===== src/rtl/calc_pkg.sv =====
`default_nettype none
// +--------------------------------------------------------------------+
// | calc_pkg: key codes, sel codes and FSM encoding for calc_key_entry |
// | Revision: 1.0                                                      |
// +--------------------------------------------------------------------+
package calc_pkg;
  localparam logic [3:0] KEY_ADD = 4'd10;
  localparam logic [3:0] KEY_SUB = 4'd11;
  localparam logic [3:0] KEY_MUL = 4'd12;
  localparam logic [3:0] KEY_DIV = 4'd13;
  localparam logic [3:0] KEY_EQ  = 4'd14;
  localparam logic [3:0] KEY_CLR = 4'd15;

  localparam logic [3:0] SEL_ADD = 4'd1;
  localparam logic [3:0] SEL_SUB = 4'd2;
  localparam logic [3:0] SEL_MUL = 4'd3;
  localparam logic [3:0] SEL_DIV = 4'd4;
  localparam logic [3:0] SEL_CLR = 4'd5;

  typedef enum logic [2:0] {
    S_A    = 3'd0,
    S_OP   = 3'd1,
    S_B    = 3'd2,
    S_DONE = 3'd3,
    S_ERR  = 3'd4
  } state_t;

  // Operator keys 10..13 map onto sel codes 1..4.
  function automatic logic [3:0] key_to_sel(input logic [3:0] key);
    return key - 4'd9;
  endfunction
endpackage
`default_nettype wire


===== src/rtl/calc_key_entry_if.sv =====
`default_nettype none
// +--------------------------------------------------------------------+
// | calc_key_entry_if: key strobe input and calculator operand outputs |
// | Revision: 1.0                                                      |
// +--------------------------------------------------------------------+
interface calc_key_entry_if;
  logic       key_valid;
  logic [3:0] key_code;
  logic [3:0] op_a;
  logic [3:0] op_b;
  logic [3:0] sel;
  logic       go;
  logic       err;

  modport master (
    input  key_valid, key_code,
    output op_a, op_b, sel, go, err
  );

  modport slave (
    output key_valid, key_code,
    input  op_a, op_b, sel, go, err
  );
endinterface
`default_nettype wire


===== src/rtl/calc_key_entry_digit_acc.sv =====
`default_nettype none
// +--------------------------------------------------------------------+
// | calc_digit_acc: decimal shift-in of one digit with overflow check  |
// | Revision: 1.0                                                      |
// +--------------------------------------------------------------------+
module calc_digit_acc #(
  parameter int MAX_DIGITS = 2,
  parameter int CNT_W      = 2
) (
  input  logic [3:0]       acc,
  input  logic [CNT_W-1:0] cnt,
  input  logic [3:0]       digit,
  output logic [3:0]       acc_next,
  output logic             ovf
);
  logic [7:0] sum;

  always_comb begin
    sum      = ({4'd0, acc} << 3) + ({4'd0, acc} << 1) + {4'd0, digit};
    acc_next = sum[3:0];
    ovf      = (sum > 8'd15) || (32'(cnt) >= MAX_DIGITS);
  end
endmodule
`default_nettype wire


===== src/rtl/calc_key_entry.sv =====
`default_nettype none
// +--------------------------------------------------------------------+
// | calc_key_entry: keypad strobes to calculator operands and sel      |
// | Revision: 1.0                                                      |
// +--------------------------------------------------------------------+
module calc_key_entry
  import calc_pkg::*;
#(
  parameter int MAX_DIGITS = 2
) (
  input logic                 clk,
  input logic                 rst,
  calc_key_entry_if.master    bus
);
  localparam int CNT_W = $clog2(MAX_DIGITS + 1);

  state_t           state;
  logic [3:0]       acc_a, acc_b, pend_op;
  logic [CNT_W-1:0] cnt;
  logic [3:0]       op_a_r, op_b_r, sel_r;
  logic             go_r, err_r;

  logic [3:0]       acc_in, acc_next;
  logic [CNT_W-1:0] cnt_in;
  logic             ovf, is_digit, is_op;

  assign is_digit = (bus.key_code <= 4'd9);
  assign is_op    = (bus.key_code >= KEY_ADD) && (bus.key_code <= KEY_DIV);

  // Digits arriving in S_OP/S_DONE begin a fresh operand, so feed zeros.
  always_comb begin
    acc_in = 4'd0;
    cnt_in = '0;
    if (state == S_A) begin
      acc_in = acc_a;
      cnt_in = cnt;
    end else if (state == S_B) begin
      acc_in = acc_b;
      cnt_in = cnt;
    end
  end

  calc_digit_acc #(
    .MAX_DIGITS (MAX_DIGITS),
    .CNT_W      (CNT_W)
  ) u_digit_acc (
    .acc      (acc_in),
    .cnt      (cnt_in),
    .digit    (bus.key_code),
    .acc_next (acc_next),
    .ovf      (ovf)
  );

  always_ff @(posedge clk or posedge rst) begin
    if (rst) begin
      state   <= S_A;
      acc_a   <= 4'd0;
      acc_b   <= 4'd0;
      cnt     <= '0;
      pend_op <= 4'd0;
      op_a_r  <= 4'd0;
      op_b_r  <= 4'd0;
      sel_r   <= SEL_CLR;
      go_r    <= 1'b0;
      err_r   <= 1'b0;
    end else begin
      go_r <= 1'b0;
      if (bus.key_valid) begin
        if (bus.key_code == KEY_CLR) begin
          state   <= S_A;
          acc_a   <= 4'd0;
          acc_b   <= 4'd0;
          cnt     <= '0;
          pend_op <= 4'd0;
          op_a_r  <= 4'd0;
          op_b_r  <= 4'd0;
          sel_r   <= SEL_CLR;
          err_r   <= 1'b0;
        end else begin
          case (state)
            S_A: begin
              if (is_digit) begin
                if (ovf) begin
                  state <= S_ERR;
                  sel_r <= SEL_CLR;
                  err_r <= 1'b1;
                end else begin
                  acc_a <= acc_next;
                  cnt   <= cnt + 1'b1;
                end
              end else if (is_op) begin
                pend_op <= key_to_sel(bus.key_code);
                state   <= S_OP;
              end
            end
            S_OP: begin
              if (is_digit) begin
                acc_b <= acc_next;
                cnt   <= CNT_W'(1);
                state <= S_B;
              end else if (is_op) begin
                pend_op <= key_to_sel(bus.key_code);
              end
            end
            S_B: begin
              if (is_digit) begin
                if (ovf) begin
                  state <= S_ERR;
                  sel_r <= SEL_CLR;
                  err_r <= 1'b1;
                end else begin
                  acc_b <= acc_next;
                  cnt   <= cnt + 1'b1;
                end
              end else if (bus.key_code == KEY_EQ) begin
                if (pend_op == SEL_DIV && acc_b == 4'd0) begin
                  state <= S_ERR;
                  sel_r <= SEL_CLR;
                  err_r <= 1'b1;
                end else begin
                  op_a_r <= acc_a;
                  op_b_r <= acc_b;
                  sel_r  <= pend_op;
                  go_r   <= 1'b1;
                  state  <= S_DONE;
                end
              end
            end
            S_DONE: begin
              if (is_digit) begin
                acc_a <= acc_next;
                cnt   <= CNT_W'(1);
                sel_r <= SEL_CLR;
                state <= S_A;
              end
            end
            S_ERR: begin
            end
            default: state <= S_A;
          endcase
        end
      end
    end
  end

  assign bus.op_a = op_a_r;
  assign bus.op_b = op_b_r;
  assign bus.sel  = sel_r;
  assign bus.go   = go_r;
  assign bus.err  = err_r;
endmodule
`default_nettype wire


===== src/flat_wrapper.sv =====
// flat-port wrapper written by rule: the top's interface ports become plain ports
module calc_key_entry_flat import calc_pkg::*;
#(
  parameter int MAX_DIGITS = 2
)
  (clk, rst, bus_key_valid, bus_key_code, bus_op_a, bus_op_b, bus_sel, bus_go, bus_err);
  calc_key_entry_if bus_i ();
  input logic clk;
  input logic rst;
  input wire logic [$bits(bus_i.key_valid)-1:0] bus_key_valid;
  input wire logic [$bits(bus_i.key_code)-1:0] bus_key_code;
  output wire logic [$bits(bus_i.op_a)-1:0] bus_op_a;
  output wire logic [$bits(bus_i.op_b)-1:0] bus_op_b;
  output wire logic [$bits(bus_i.sel)-1:0] bus_sel;
  output wire logic [$bits(bus_i.go)-1:0] bus_go;
  output wire logic [$bits(bus_i.err)-1:0] bus_err;
  assign bus_i.key_valid = bus_key_valid;
  assign bus_i.key_code = bus_key_code;
  assign bus_op_a = bus_i.op_a;
  assign bus_op_b = bus_i.op_b;
  assign bus_sel = bus_i.sel;
  assign bus_go = bus_i.go;
  assign bus_err = bus_i.err;
  calc_key_entry #(.MAX_DIGITS(MAX_DIGITS)) u_core (.clk(clk), .rst(rst), .bus(bus_i));
endmodule

===== config.mk =====
export PLATFORM = ihp-sg13g2
export DESIGN_NAME = calc_key_entry_flat
export DESIGN_NICKNAME = d
export VERILOG_FILES = /design/src/rtl/calc_pkg.sv /design/src/rtl/calc_key_entry_if.sv /design/src/rtl/calc_key_entry_digit_acc.sv /design/src/rtl/calc_key_entry.sv /design/src/flat_wrapper.sv
export SDC_FILE = /design/constraint.sdc
export NUM_CORES = 1
export LEC_CHECK = 0
export BUFFER_PORTS_ARGS = -buffer_cell sg13g2_buf_2
export CAP_MARGIN = 20
export CORE_MARGIN = 17
export CORE_UTILIZATION = 45
export DETAILED_ROUTE_END_ITERATION = 8
export GPL_ROUTABILITY_DRIVEN = 0
export PLACE_DENSITY_LB_ADDON = 0.12
export SLEW_MARGIN = 20
export SYNTH_ARGS = -nofsm -noshare
export SYNTH_HDL_FRONTEND = slang
export SYNTH_HIERARCHICAL = 1
export SYNTH_SLANG_ARGS = --single-unit

===== constraint.sdc =====
create_clock -name clk -period 2.8 [get_ports clk]
set_input_delay 0.28 -clock clk [delete_from_list [all_inputs] [get_ports clk]]
set_output_delay 0.28 -clock clk [all_outputs]
set_load 0.01 [all_outputs]

==> impl_results.md <==
- CP top delay family: simple AND/OR/NAND/NOR gates
- Final worst slack: 0.937 ns
- PostCTS Resize Cnt: 0
- Critical path startpoint category: flip-flop
- Syn Inst Count: 219
- Maximum VDD drop: 2850 uV
- Die H: 122 um
- Multi-input gate area: 1740 um^2
- Largest net degree at the start of global routing: 9
- Worst EP required: 2.90 ns
- Worst setup path category: flip-flop to flip-flop
- # setup viols final: 0
- DR vias/cell: 6.42
- Synthesis Warnings: 5
- R2R setup slack: 0.94 ns
- Post-DP HPWL: 4.97 mm
- Hold Path Depth: 1
- Hold WC Path Type: flip-flop to flip-flop
- Port Buffers: 20
- Routed len/inst: 24.7 um
- FF+latch area: 1520 um^2
- FF-to-FF End: u_core/acc_b[3]$_DFFE_PP0P_
- Remaining DRCs: 0
- Later-pin clock latency in the skew report: 0.22 ns
- Hold Startpoint: u_core/pend_op[3]$_DFFE_PP0P_
- Final Critical Period: 1.86 ns
- Hold Vio Cnt, Final: 0
- Fill cells: 445
- Initial antenna violation count: 0
- IO Pins: 21
- Sink Count: 31
- Full die area: 15000 um^2
- Max Buffers Root-to-Sink: 2
- Detailed Route Iter0 Violations: 60
- Synth Net Count: 226
- CTS H-tree lvls: 3
- Max-fanout violation count: 0
- Hold Slack: 0.290 ns
- Layout Area Growth over Synthesis: 6.96%
- Pre-CTS WS: 0.988 ns
- Measured slew at the worst slew-check pin: 0.305 ns
- Hold worst-path end: u_core/pend_op[3]$_DFFE_PP0P_
- Final non-filler cell area: 3760 um^2
- Leakage: 235 nW
- Clk root buf: buf_4
- R2R depth: 12
- Tot GR Track Use: 0.0603
- Power Total: 0.00172 W
- Starting Density: 0.482
- Drt pass-1 iters: 4
- Post-CTS Setup Inserts: 0
- Mapped Area: 3520 um^2
- Post-DRT Antenna Nets: 0
- Mean Syn Cell Area: 16.1 um^2
- Antenna diodes: 0
- First-pass GRT wire length: 10.3 mm
- Nets: 261
- DR vias: 1625
- Max cap viols: 0
- Max Freq: 537 MHz
- Core area: 7300 um^2
- Cts bufs inserted: 9
- Slowest cell on the critical path: dfrbpq_1
- Row count: 22
- CP max stage delay: 0.23 ns
- CP Data Arrival Time: 1.97 ns
- Crit path cell chain: inv_1, nand2_1, a21oi_1, nor2_1, nor2_1, o21ai_1, nand2_1, inv_1, nand4_1, nand3_1, nor2b_2, mux2_1
- Vias in the first global route: 1739
- Crit path max fanout: 7
- Share of layout cells above drive strength 1: 0.154
- Tcrit/Tclk final: 0.665
- CP Capture Type: flip-flop
- RSZ-0062 raised after global routing: false
- GR Overflow Total: 0
- Outcome: completed
- Final-report max-slew violation count: 0
- Setup crit start: u_core/state[1]$_DFFE_PP0P_
- Max-Slew Margin vs Limit: 0.878
- Worst reg2reg path startpoint: u_core/state[1]$_DFFE_PP0P_
- CTS tree: built
- Buf/Inv on CP: 2
- Worst Skew: 0.00528 ns
- Power Dens Cells: 457 nW/um^2
- Area after DPL: 3630 um^2
- TAP cells: 0
- Hold buffer count at cts: 0
- Setup TNS: 0 ns
- Routed wire length: 6.25 mm
- Die W: 122 um
- Worst-path clk slew: 0.04 ns
-- state kept, by name (all words and copies together) (netlist names) --
register and flops:
u_core/acc_b 4, u_core/bus.op_b 4, u_core/acc_a 4, u_core/bus.sel 4
u_core/cnt 2, u_core/bus.op_a 4, u_core/pend_op 4, u_core/bus.go 1
u_core/bus.err 1, u_core/state 3
-- through the flow --
stage | cells | util
floorplan | 219 | -
global placement | 243 | 0.497
detailed placement | 243 | 0.497
CTS | 253 | 0.515
global route | 253 | 0.515
finish | 253 | 0.515
-- layer usage --
metal / vias to the layer above / track usage / wire length [um]
Metal2: 715 / 0.139 / 3010
Metal5: - / 0 / 0
Metal4: 0 / 0.000926 / 243
Metal3: 54 / 0.106 / 3000
Metal1: 856 / - / -
-- placed cells by master (no fill, tap or decap), types with 10 or more instances in the layout --
master    count
buf_1        17
o21ai_1      18
and2_1       10
dfrbpq_1     31
inv_1        13
mux2_1       20
a21oi_1      15
nand2_1      26
buf_2        20
-- worst max path at each step --
stage / to / slack, ns / cells after the start
floorplan: u_core/acc_a[0]$_DFFE_PP0P_ / 1.21 / 13
global placement: u_core/acc_b[1]$_DFFE_PP0P_ / 1.04 / 12
detailed placement: u_core/acc_b[3]$_DFFE_PP0P_ / 0.99 / 12
CTS: u_core/acc_b[3]$_DFFE_PP0P_ / 0.96 / 12
global route: u_core/acc_b[1]$_DFFE_PP0P_ / 0.77 / 12
finish: u_core/acc_b[3]$_DFFE_PP0P_ / 0.94 / 12
-- cell type report --
type | count | area share
multi-input cells | 163 | 0.462
flip-flops and latches | 31 | 0.403
repair buffers | 37 | 0.0810
clock buffers | 9 | 0.0347
inverters | 12 | 0.0173
clock inverters | 1 | 0.00145
-- report_power, final --
group | internal, W | switching, W
clock | 0.000118 | 0.0000986
sequential | 0.000817 | 0.0000807
combinational | 0.000276 | 0.000331
No activity file was read; power rests on OpenSTA's default activity.
